$ cat src/rtl/io_bridge_pkg.sv
// io_bridge_pkg: shared definitions for the memory-mapped I/O FIFO bridge.
// Holds the register index encoding, STATUS bit positions, the I/O select
// address bit and the STATUS word packing helper.
package io_bridge_pkg;

  localparam int DATA_W     = 32;
  localparam int IO_SEL_BIT = 7;

  // Register index taken from addr[3:2]
  typedef enum logic [1:0] {
    IO_TXDATA = 2'd0,
    IO_RXDATA = 2'd1,
    IO_STATUS = 2'd2,
    IO_RSVD   = 2'd3
  } io_reg_e;

  // STATUS bit positions
  localparam int ST_TX_FULL     = 0;
  localparam int ST_TX_EMPTY    = 1;
  localparam int ST_RX_FULL     = 2;
  localparam int ST_RX_EMPTY    = 3;
  localparam int ST_TX_DROP     = 4;
  localparam int ST_RX_UNDERFLW = 5;
  localparam int ST_TX_CNT_LSB  = 8;
  localparam int ST_RX_CNT_LSB  = 16;

  // Counts arrive zero-extended to 32 bits; only the low byte is reported.
  function automatic logic [DATA_W-1:0] pack_status(
    input logic        tx_full,
    input logic        tx_empty,
    input logic        rx_full,
    input logic        rx_empty,
    input logic        tx_drop,
    input logic        rx_underflow,
    input logic [31:0] tx_count,
    input logic [31:0] rx_count
  );
    logic [DATA_W-1:0] s;
    s = '0;
    s[ST_TX_FULL]                    = tx_full;
    s[ST_TX_EMPTY]                   = tx_empty;
    s[ST_RX_FULL]                    = rx_full;
    s[ST_RX_EMPTY]                   = rx_empty;
    s[ST_TX_DROP]                    = tx_drop;
    s[ST_RX_UNDERFLW]                = rx_underflow;
    s[ST_TX_CNT_LSB +: 8]            = tx_count[7:0];
    s[ST_RX_CNT_LSB +: 8]            = rx_count[7:0];
    return s;
  endfunction

endpackage

$ cat src/rtl/sync_fifo.sv
// sync_fifo: single-clock FIFO, DEPTH entries of DATA_W bits.
// Ports:
//   clock, reset      - rising-edge clock, synchronous active-high reset
//   push, din         - write request and data (ignored when full unless a
//                       pop happens in the same cycle)
//   pop, dout         - read request (ignored when empty) and head data
//   count, full, empty- occupancy, 0..DEPTH
// Push and pop together both take effect and leave count unchanged; on an
// empty FIFO the pop is dropped and the push still proceeds.
module sync_fifo
  import io_bridge_pkg::*;
#(
  parameter int DEPTH  = 8,
  parameter int DATA_W = io_bridge_pkg::DATA_W,
  parameter int AW     = $clog2(DEPTH)
) (
  input  logic              clock,
  input  logic              reset,
  input  logic              push,
  input  logic              pop,
  input  logic [DATA_W-1:0] din,
  output logic [DATA_W-1:0] dout,
  output logic [AW:0]       count,
  output logic              full,
  output logic              empty
);

  logic [DATA_W-1:0] mem [DEPTH];
  logic [AW-1:0]     rd_ptr;
  logic [AW-1:0]     wr_ptr;
  logic              do_push;
  logic              do_pop;

  assign full    = (count == (AW+1)'(DEPTH));
  assign empty   = (count == '0);
  assign do_pop  = pop & ~empty;
  // A full FIFO still accepts a push when the head leaves in the same cycle.
  assign do_push = push & (~full | do_pop);
  assign dout    = mem[rd_ptr];

  // Pointers wrap naturally since DEPTH is a power of two.
  always_ff @(posedge clock) begin
    if (reset) begin
      rd_ptr <= '0;
      wr_ptr <= '0;
      count  <= '0;
    end else begin
      if (do_push) wr_ptr <= wr_ptr + 1'b1;
      if (do_pop)  rd_ptr <= rd_ptr + 1'b1;
      case ({do_push, do_pop})
        2'b10:   count <= count + 1'b1;
        2'b01:   count <= count - 1'b1;
        default: count <= count;
      endcase
    end
  end

  // Storage is data only and is never cleared.
  always_ff @(posedge clock) begin
    if (do_push) mem[wr_ptr] <= din;
  end

endmodule

$ cat src/rtl/io_fifo_bridge.sv
// io_fifo_bridge: memory-mapped I/O responder bridging CPU loads/stores to a
// device-side TX FIFO (CPU -> device) and RX FIFO (device -> CPU).
// Ports:
//   clock, reset         - rising-edge clock, synchronous active-high reset
//   addr, wdata, we, re  - MEM-stage access; addr[7] selects I/O space,
//                          addr[3:2] picks TXDATA/RXDATA/STATUS/reserved
//   rdata                - combinational load data (0 unless a selected load)
//   tx_valid/data/ready  - TX FIFO head offered to the device
//   rx_valid/data/ready  - device words into the RX FIFO
module io_fifo_bridge
  import io_bridge_pkg::*;
#(
  parameter int DEPTH = 8,
  parameter int AW    = $clog2(DEPTH)
) (
  input  logic              clock,
  input  logic              reset,
  input  logic [31:0]       addr,
  input  logic [31:0]       wdata,
  input  logic              we,
  input  logic              re,
  output logic [31:0]       rdata,
  output logic              tx_valid,
  output logic [31:0]       tx_data,
  input  logic              tx_ready,
  input  logic              rx_valid,
  input  logic [31:0]       rx_data,
  output logic              rx_ready
);

  io_reg_e     reg_idx;
  logic        io_sel;
  logic        tx_push_req;
  logic        rx_pop_req;
  logic        status_wr;
  logic        tx_pop;
  logic        rx_push;
  logic        tx_full, tx_empty, rx_full, rx_empty;
  logic [AW:0] tx_count, rx_count;
  logic [31:0] rx_head;
  logic        tx_drop;
  logic        rx_underflow;
  logic        unused_addr_bits;

  assign io_sel      = addr[IO_SEL_BIT];
  assign reg_idx     = io_reg_e'(addr[3:2]);
  assign tx_push_req = io_sel & we & (reg_idx == IO_TXDATA);
  assign rx_pop_req  = io_sel & re & (reg_idx == IO_RXDATA);
  assign status_wr   = io_sel & we & (reg_idx == IO_STATUS);

  assign tx_valid    = ~tx_empty;
  assign rx_ready    = ~rx_full;
  assign tx_pop      = tx_valid & tx_ready;
  assign rx_push     = rx_valid & rx_ready;

  // Aliased and byte-offset address bits carry no meaning here.
  assign unused_addr_bits = ^{addr[31:8], addr[6:4], addr[1:0]};

  sync_fifo #(.DEPTH(DEPTH), .DATA_W(32), .AW(AW)) u_tx_fifo (
    .clock (clock),
    .reset (reset),
    .push  (tx_push_req),
    .pop   (tx_pop),
    .din   (wdata),
    .dout  (tx_data),
    .count (tx_count),
    .full  (tx_full),
    .empty (tx_empty)
  );

  // The FIFO itself ignores a pop on empty; the underflow flag records it.
  sync_fifo #(.DEPTH(DEPTH), .DATA_W(32), .AW(AW)) u_rx_fifo (
    .clock (clock),
    .reset (reset),
    .push  (rx_push),
    .pop   (rx_pop_req),
    .din   (rx_data),
    .dout  (rx_head),
    .count (rx_count),
    .full  (rx_full),
    .empty (rx_empty)
  );

  // Sticky error flags: TX store lost to a full FIFO, RX load on empty.
  always_ff @(posedge clock) begin
    if (reset) begin
      tx_drop      <= 1'b0;
      rx_underflow <= 1'b0;
    end else begin
      if (tx_push_req && tx_full && !tx_pop) tx_drop <= 1'b1;
      else if (status_wr && wdata[ST_TX_DROP]) tx_drop <= 1'b0;
      if (rx_pop_req && rx_empty) rx_underflow <= 1'b1;
      else if (status_wr && wdata[ST_RX_UNDERFLW]) rx_underflow <= 1'b0;
    end
  end

  always_comb begin
    rdata = '0;
    if (io_sel && re) begin
      case (reg_idx)
        IO_RXDATA: rdata = rx_empty ? '0 : rx_head;
        IO_STATUS: rdata = pack_status(tx_full, tx_empty, rx_full, rx_empty,
                                       tx_drop, rx_underflow,
                                       32'(tx_count), 32'(rx_count));
        default:   rdata = '0;
      endcase
    end
  end

endmodule

$ cat config.mk
export PLATFORM = asap7
export DESIGN_NAME = io_fifo_bridge
export DESIGN_NICKNAME = d
export VERILOG_FILES = /design/src/rtl/io_bridge_pkg.sv /design/src/rtl/sync_fifo.sv /design/src/rtl/io_fifo_bridge.sv
export SDC_FILE = /design/constraint.sdc
export NUM_CORES = 1
export LEC_CHECK = 0
export ABC_AREA = 1
export BUFFER_PORTS_ARGS = -buffer_cell BUFx2_ASAP7_75t_R
export CAP_MARGIN = 40
export CORE_UTILIZATION = 60
export CORNER = TC
export CTS_BUF_LIST = BUFx2_ASAP7_75t_R BUFx4_ASAP7_75t_R BUFx8_ASAP7_75t_R
export CTS_CLUSTER_DIAMETER = 8
export CTS_CLUSTER_SIZE = 30
export DETAILED_ROUTE_END_ITERATION = 7
export GPL_ROUTABILITY_DRIVEN = 0
export PLACE_DENSITY = 0.82
export SYNTH_ARGS = -nofsm -noshare
export SYNTH_HDL_FRONTEND = slang
export SYNTH_SLANG_ARGS = --single-unit
$ cat constraint.sdc
# times in ps, capacitances in fF
create_clock -name clock -period 540 [get_ports clock]
set_clock_uncertainty 20 [all_clocks]
set_input_delay 0 -clock clock [delete_from_list [all_inputs] [get_ports clock]]
set_output_delay 0 -clock clock [all_outputs]
set_load 2 [all_outputs]
==> flow_summary.ini, run 1 <==
[yosys]
syn-instance-count = 2684
ys.flop_type = DFFHQNx1
seq_area_frac_synth_pct = 44.4
ys_ff_latch = 540
async_flop_share_pct = 0
yosys_warnings = 1
synth.cell_area_sq_um = 355
synth.net_count = 2788
syn_area_per_cell_sq_um = 0.132
ys_types = 32

[clock_tree]
post_cts_resized = 0
cts-buffers-inserted = 31
insertion_delay_ps = 99
postCtsSetupRepairBufs = 0
clock_path_buffers = 3
cts_tree = built
cts_sinks = 540
cts.clk_slew.worst_paths_ps = 31
htreeDepth = 1
cts_root_buffer = BUFx8

[sta]
fmax_ghz = 2.03
hold_viol = 0
tightest_slew_ps = 257
slew_headroom_pct = 19.8
finalSetupViolations = 0
slew_viol_final = 0
fin_crit_sh_pct = 91.1
rsz0062_at_grt = false
period_needed_ps = 492
setup_slack_ps = 48.2
fin_setup_tns_ps = 0

[placed_design]
preCtsSetupSlack_ps = 120
dpl.hpwl_um = 4010
dpl.cell_count = 2823
port_buffers = 138

[pwr]
ir_drop_mv = 3.15
power_density_mw_per_mm2 = 7970
cellLeakagePower_nw = 378
power.total_mw = 3.21

[drt]
vias_per_cell = 7.63
post_drt_wl_per_cell_um = 2.22
first_iter_violations = 514
finalWirelength_um = 7520
dr.pass1.iters = 4
drc_errors = 0
ant_nets = 0
vias = 25800

[worst_setup_path]
crit_arrival_ps = 472
end_kind = output pin
crit_path_top_delay_cell = DFFHQNx1
reg2reg_depth = 9
max_stage_delay_ps = 81
worstPathRequired_ps = 520
path_cells = AND4x1, NOR2x2, INVx1, BUFx3, AO21x1, OAI21x1, BUFx2
critPathMaxFanout = 19
cp-start-kind = register
critPathKind = register to output pin

[die]
start_util_pct = 60.9
die_y_um = 26.3
io_pins = 168
rows = 89
die_x_um = 26.3
die-area_sq_um = 692
coreArea_sq_um = 583

[finish]
layout_common_cells = AO21x1, BUFx2, DFFHQNx1
fin_cells = 3381
syn_to_final_growth_pct = 13.5
ff_latch_area_sq_um = 158
drive_above_1_share_pct = 32.5
fin_nets = 3283
fin_util_pct = 69.1
antenna_cells = 0
multi_input_area_sq_um = 173
final_common_cell = AO21x1
nFillCells = 2619

[global_route]
grt_pass1_vias = 24400
grt.total_usage_pct = 12.7
grt_max_degree = 129
grt_overflow_total = 0
grt_pass1_wl_um = 11900

[status]
status = finished, final reports clean

[worst_hold_path]
hold-path-cell-count = 8
hold_path_class = input pin to register

[job]
drv_cap = 0
==> cells in the mapped netlist, types with 2 or more instances <==
cell type / count / share of area [%]
INVx1: 55 / 0.68
BUFx12f: 18 / 1.3
BUFx6f: 37 / 1.5
AOI21x1: 40 / 1.3
NAND2x2: 8 / 0.33
OAI22x1: 13 / 0.53
AND2x2: 19 / 0.47
AND3x1: 39 / 0.96
FAx1: 2 / 0.12
OAI21x1: 23 / 0.76
NOR2x1: 276 / 6.8
DFFHQNx1: 540 / 44
BUFx2: 114 / 2.3
OA211x2: 11 / 0.36
NAND2x1: 322 / 7.9
OA21x2: 248 / 7.1
AND2x4: 5 / 0.21
OR3x1: 6 / 0.15
AO21x1: 850 / 21
NAND3x1: 2 / 0.090
INVx2: 2 / 0.033
BUFx3: 39 / 0.96
NOR2x2: 4 / 0.16
BUFx4f: 2 / 0.066
XOR2x2: 2 / 0.090
==> stage by stage <==
stage | hold slack [ps] | cell area (sq um)
final | 1.68 | 402
after global routing | 0.0212 | 402
after CTS | 0.0848 | 402
after detailed placement | 8.45 | 353
after global placement | 7.50 | 352
after floorplan | -11.8 | 355
==> what timing repair did <==
action / CTS / global route
hold buffers: 496 / 4
setup endpoints to repair: 0 / 0
endpoints found under the hold margin: 540 / 4
==> registers in the layout, indices dropped and copies added (netlist names), 3 cells and up, named ones only <==
signal and flops:
u_tx_fifo.wr_ptr 3, u_tx_fifo.count 4, u_rx_fifo.wr_ptr 3, u_tx_fifo.rd_ptr 3, u_rx_fifo.count 4, u_tx_fifo.mem 256, u_rx_fifo.rd_ptr 3, u_rx_fifo.mem 256
==> routing by layer <==
layer / global-route usage [%] / routed length [um]
M7: 0 / 0
M6: 0 / 0
M5: 2.21 / 185
M4: 2.01 / 794
M3: 28.6 / 3940
M2: 28.3 / 2600
==> where the power goes <==
part | switching, mW | leakage (nW) | internal [mW]
clock | 0.480 | 13.7 | 0.253
sequential | 0.115 | 118 | 1.44
combinational | 0.420 | 246 | 0.495
total | 1.02 | 378 | 2.19
==> cells by family after synthesis <==
family	after synthesis	share of synthesized area, %
buf+inv	268	6.97
flops	540	44.4
xor+xnor	3	0.136
compound gates	1185	31.1
fa+ha+maj	2	0.115
simple gates	686	17.3
==> cell type report <==
| type | count | share of cell area [%] |
|---|---|---|
| timing repair buffer | 673 | 12.9 |
| clock buffer | 31 | 1.35 |
| multi-input combinational | 1876 | 42.9 |
| tap | 178 | 1.29 |
| clock inverter | 26 | 1.85 |
| sequential | 540 | 39.1 |
| inverter | 57 | 0.648 |
==> critical path, delay by kind of cell, from the launching register on <==
family                 cells  cell delay (ps)
DFF                        1               81
buffers and inverters      3              130
AOI/OAI and AO/OA          2               48
and+or+nand+nor            2              109
==> final timing paths <==
check                                  startpoint                             end  slack [ps]
setup / recovery  u_rx_fifo.count[2]$_SDFFE_PP0P_                        rdata[0]          48
hold / removal                          wdata[26]  u_tx_fifo.mem[0][26]$_DFFE_PP_           2
setup reg to reg  u_rx_fifo.count[2]$_SDFFE_PP0P_  u_rx_fifo.mem[7][21]$_DFFE_PP_          81
hold reg to reg     u_rx_fifo.mem[3][1]$_DFFE_PP_   u_rx_fifo.mem[3][1]$_DFFE_PP_          44
No activity file was read; power rests on OpenSTA's default activity.
==> run 2: changes to the inputs <==
Settings changed: BUFFER_PORTS_ARGS -buffer_cell BUFx2_ASAP7_75t_R to -buffer_cell BUFx4_ASAP7_75t_R.
==> flow_summary.ini, run 2 (synthesis gave the netlist of run 1 again) <==
[status]
status = finished, final reports clean

[sta]
whs_ps = 3.52
period_needed_ps = 486
finalSetupViolations = 0
fin_setup_tns_ps = 0
slew_viol_final = 0
tightest_slew_ps = 249
slew_headroom_pct = 22.1
fin_crit_sh_pct = 89.9
rsz0062_at_grt = false
hold_viol = 0
fmax_ghz = 2.06
setup_slack_ps = 54.5

[clock_tree]
postCtsSetupRepairBufs = 0
cts-buffers-inserted = 36
cts_tree = built
cts_root_buffer = BUFx8
cts.clk_slew.worst_paths_ps = 26
htreeDepth = 2
clock_path_buffers = 3
insertion_delay_ps = 91
cts_sinks = 540

[pwr]
seqPwrFrac_pct = 48.5
power.total_mw = 3.22
sw_frac_of_total_pct = 30.0
combPwrFrac_pct = 29.3
p_int_mw = 2.25
switchingPower_mw = 0.966
pwr-share-clk_pct = 22.3
cellLeakagePower_nw = 382
power_density_mw_per_mm2 = 8060
ir_drop_mv = 2.98

[finish]
reg.largest.list = u_rx_fifo.mem x256, u_tx_fifo.mem x256
fin_nets = 3206
layout_common_cells = AO21x1, DFFHQNx1, BUFx2
drive_above_1_share_pct = 30.9
antenna_cells = 0
syn_to_final_growth_pct = 12.6
final_common_cell = AO21x1

[die]
start_util_pct = 60.9
die_y_um = 26.3
io_pins = 168
die-area_sq_um = 692
rows = 89
die_x_um = 26.3
coreArea_sq_um = 583

[global_route]
grt.total_usage_pct = 12.5
grt_pass1_wl_um = 11700
grt_overflow_total = 0
grt_max_degree = 129
grt_pass1_vias = 23900

[placed_design]
port_buffers = 138
dpl.hpwl_um = 4080
preCtsSetupSlack_ps = 126

[drt]
vias = 25400
ant_nets = 0
drc_errors = 0
dr.pass1.iters = 4
first_iter_violations = 530
post_drt_wl_per_cell_um = 2.21
vias_per_cell = 7.67
finalWirelength_um = 7310

[worst_setup_path]
end_kind = output pin
reg2reg_depth = 9
crit_arrival_ps = 466
worstPathRequired_ps = 520
critPathMaxFanout = 19
critPathKind = register to output pin
cp-start-kind = register

[worst_hold_path]
hold-path-cell-count = 6
hold_path_class = input pin to register

[job]
drv_cap = 0
run 2: changes by cell type in the layout (fill, tap and decap cells not counted), sizes merged:
cell	previous run	this run
BUF	704	631
CKINVDC	17	8
INV	66	74
run 2: worst max-delay path, cell delays in order, from the launching register on:
cell,delay (ps)
DFFHQNx1,80
AND4x1,52
NOR2x2,57
INVx1,39
BUFx3,55
AO21x1,33
OAI21x1,16
BUFx4,33
run 2: timing repair:
| item | in CTS | in global routing |
|---|---|---|
| hold endpoints to repair | 540 | 0 |
| gates resized for setup | 0 | 0 |
| hold buffers | 413 | 0 |
run 2: power groups by stage:
stage,combinational [mW],sequential [mW],clock (mW)
4_1_cts,0.939,1.56,0.719
6_report,0.943,1.56,0.717
2_1_floorplan,0.715,1.59,0
3_3_place_gp,0.858,1.60,0
3_5_place_dp,0.874,1.61,0
5_1_grt,0.983,1.57,0.754
run 2: path summary, 6_finish.rpt:
path,start,endpoint,slack [ps]
worst min register to register,u_rx_fifo.mem[3][15]$_DFFE_PP_,u_rx_fifo.mem[3][15]$_DFFE_PP_,44
worst max register to register,u_rx_fifo.count[2]$_SDFFE_PP0P_,u_rx_fifo.mem[3][21]$_DFFE_PP_,98
worst max-delay path,u_rx_fifo.count[2]$_SDFFE_PP0P_,rdata[0],54
worst min-delay path,wdata[4],u_tx_fifo.mem[2][4]$_DFFE_PP_,4
run 2: layout make-up:
cell class	instances	area (sq um)
multi-input cells	1876	173
repair buffers	591	50.1
clock inverters	25	4.52
flip-flops and latches	540	158
well taps	178	5.19
fillers	2687	183
clock buffers	40	6.79
inverters	57	2.61
run 2: metal layers:
metal | share of wire [%] | routed length (um) | GRT usage (%)
M5 | 2.1 | 151 | 2.12
M2 | 36 | 2600 | 28.2
M3 | 52 | 3820 | 27.9
M7 | 0 | 0 | 0
M4 | 10 | 740 | 1.99
M6 | 0 | 0 | 0
run 2: metrics by stage:
| step | util (%) | std cells | instance area, sq um |
|---|---|---|---|
| 2_1_floorplan | - | 2684 | 355 |
| 3_3_place_gp | 61.1 | 2824 | 356 |
| 3_5_place_dp | 61.4 | 2828 | 358 |
| 4_1_cts | 68.5 | 3306 | 399 |
| 5_1_grt | 68.5 | 3307 | 399 |
| 6_report | 68.5 | 3307 | 399 |
==> run 3: changes to the inputs <==
Settings changed: CORE_UTILIZATION 60 to 40, GPL_ROUTABILITY_DRIVEN 0 to not set, PLACE_DENSITY 0.82 to 0.6, TNS_END_PERCENT set to 1.
==> flow_summary.ini, run 3 (synthesis gave the netlist of run 1 again) <==
[status]
status = finished with violations
violations = slew limit

[finish]
drive_above_1_share_pct = 31.1
layout_common_cells = AO21x1, DFFHQNx1, BUFx2
reg.largest.list = u_rx_fifo.mem x256, u_tx_fifo.mem x256
final_common_cell = AO21x1
fin_nets = 3215
syn_to_final_growth_pct = 14.2
antenna_cells = 0
stdcell_area_sq_um = 405
nFillCells = 4256
fin_util_pct = 46.3

[placed_design]
port_buffers = 138
dpl.hpwl_um = 4450
place_area_sq_um = 361
gp_congestion = 0.540

[drt]
finalWirelength_um = 7970
post_drt_wl_per_cell_um = 2.33
first_iter_violations = 485
dr.pass1.iters = 4
drc_errors = 0
vias_per_cell = 7.41
vias = 25300
ant_nets = 0

[worst_setup_path]
crit_path_top_delay_cell = OA211x2
rrSetupSlack_ps = 103
r2r-end = u_rx_fifo.mem[3][24]$_DFFE_PP_
reg2reg_depth = 9
max_stage_delay_ps = 95
r2r-start = u_rx_fifo.count[2]$_SDFFE_PP0P_
critPathKind = register to output pin
critPathMaxFanout = 139
end_kind = output pin
worstPathRequired_ps = 520
crit_arrival_ps = 510
path_cells = BUFx10, OA211x2, OAI21x1, OAI22x1, BUFx4
cp-start-kind = register

[global_route]
grt_pass1_vias = 23500
grt_max_degree = 140
grt_pass1_wl_um = 12300
grt_overflow_total = 0
grt.total_usage_pct = 9.30

[clock_tree]
post_cts_resized = 0
cts_root_buffer = BUFx8
htreeDepth = 2
cts.clk_slew.worst_paths_ps = 33
clock_path_buffers = 3
insertion_delay_ps = 95
cts_sinks = 540
cts_tree = built
cts-buffers-inserted = 41

[die]
io_pins = 168
rows = 109
start_util_pct = 40.6
die-area_sq_mm = 0.00101
die_y_um = 31.8
die_x_um = 31.8
coreArea_sq_um = 874

[worst_hold_path]
min_to = u_rx_fifo.count[3]$_SDFFE_PP0P_
hold-path-cell-count = 9
min_from = rx_valid
hold_path_class = input pin to register

[pwr]
power.total_mw = 3.29
cellLeakagePower_nw = 383
power_density_mw_per_mm2 = 8130
ir_drop_mv = 2.70

[sta]
tightest_slew_ps = 378
slew_headroom_pct = -18.1
slew_viol_final = 88
finalSetupViolations = 0
rsz0062_at_grt = false
fin_setup_tns_ps = 0
fmax_ghz = 1.89
fin_crit_sh_pct = 98.1
hold_viol = 0
period_needed_ps = 530

[job]
drv_cap = 0
[run 3: cell count changes in the layout (fill, tap and decap cells not counted), sizes merged]
cell     delta
INV         -3
BUF         +8
CKINVDC     +7
[run 3: worst max-delay path by stage]
stage | start | end | slack [ps] | depth (start not counted)
after floorplan | u_rx_fifo.count[2]$_SDFFE_PP0P_ | u_rx_fifo.count[2]$_SDFFE_PP0P_ | 194 | 9
after global placement | u_rx_fifo.count[2]$_SDFFE_PP0P_ | u_rx_fifo.mem[1][25]$_DFFE_PP_ | 130 | 8
after detailed placement | u_rx_fifo.count[2]$_SDFFE_PP0P_ | u_rx_fifo.mem[1][25]$_DFFE_PP_ | 127 | 8
after CTS | u_rx_fifo.count[2]$_SDFFE_PP0P_ | rdata[0] | 47 | 8
after global routing | u_rx_fifo.count[2]$_SDFFE_PP0P_ | rdata[0] | 34 | 8
final | register | rdata[16] | 10 | 5
[run 3: per-layer routing]
| layer | GRT usage [%] | up-vias | wire (um) |
|---|---|---|---|
| M7 | 0 | - | 0 |
| M6 | 0 | 0 | 0 |
| M5 | 1.49 | 0 | 166 |
| M4 | 1.68 | 151 | 662 |
| M3 | 19.8 | 1255 | 3930 |
| M2 | 22.0 | 14000 | 3210 |
| M1 | - | 9923 | - |
[run 3: area by class of cell]
cell class,count,area (sq um),share of cell area [%]
clock inverters,29,6.60,1.63
repair buffers,595,50.2,12.4
clock buffers,44,7.60,1.88
multi-input cells,1876,173,42.6
flip-flops and latches,540,158,38.9
well taps,273,7.96,1.97
inverters,57,2.61,0.644
[run 3: metrics by stage]
stage          setup slack (ps)  cells  hold WS (ps)
5_1_grt                    33.7   3414          2.26
3_5_place_dp                127   2928          9.02
6_report                   10.0   3414          7.10
4_1_cts                    46.8   3414          1.75
3_3_place_gp                130   2924          8.72
2_1_floorplan               194   2684         -11.8
[run 3: critical path, delay by kind of cell, from the launching register on]
kind / cells / cell delay, ps
DFF: 1 / 80
buffers and inverters: 2 / 82
AOI/OAI and AO/OA: 3 / 137
[run 3: power by group]
group / leakage [nW] / internal (mW) / switching, mW
logic: 250 / 0.528 / 0.419
registers: 118 / 1.45 / 0.113
clock network: 15.1 / 0.318 / 0.468
total: 383 / 2.29 / 1.00
[run 3: timing repair]
item	4_1_cts	5_1_grt
setup endpoints to repair	0	0
endpoints found under the hold margin	540	0
hold buffers	413	0
setup buffers	0	0
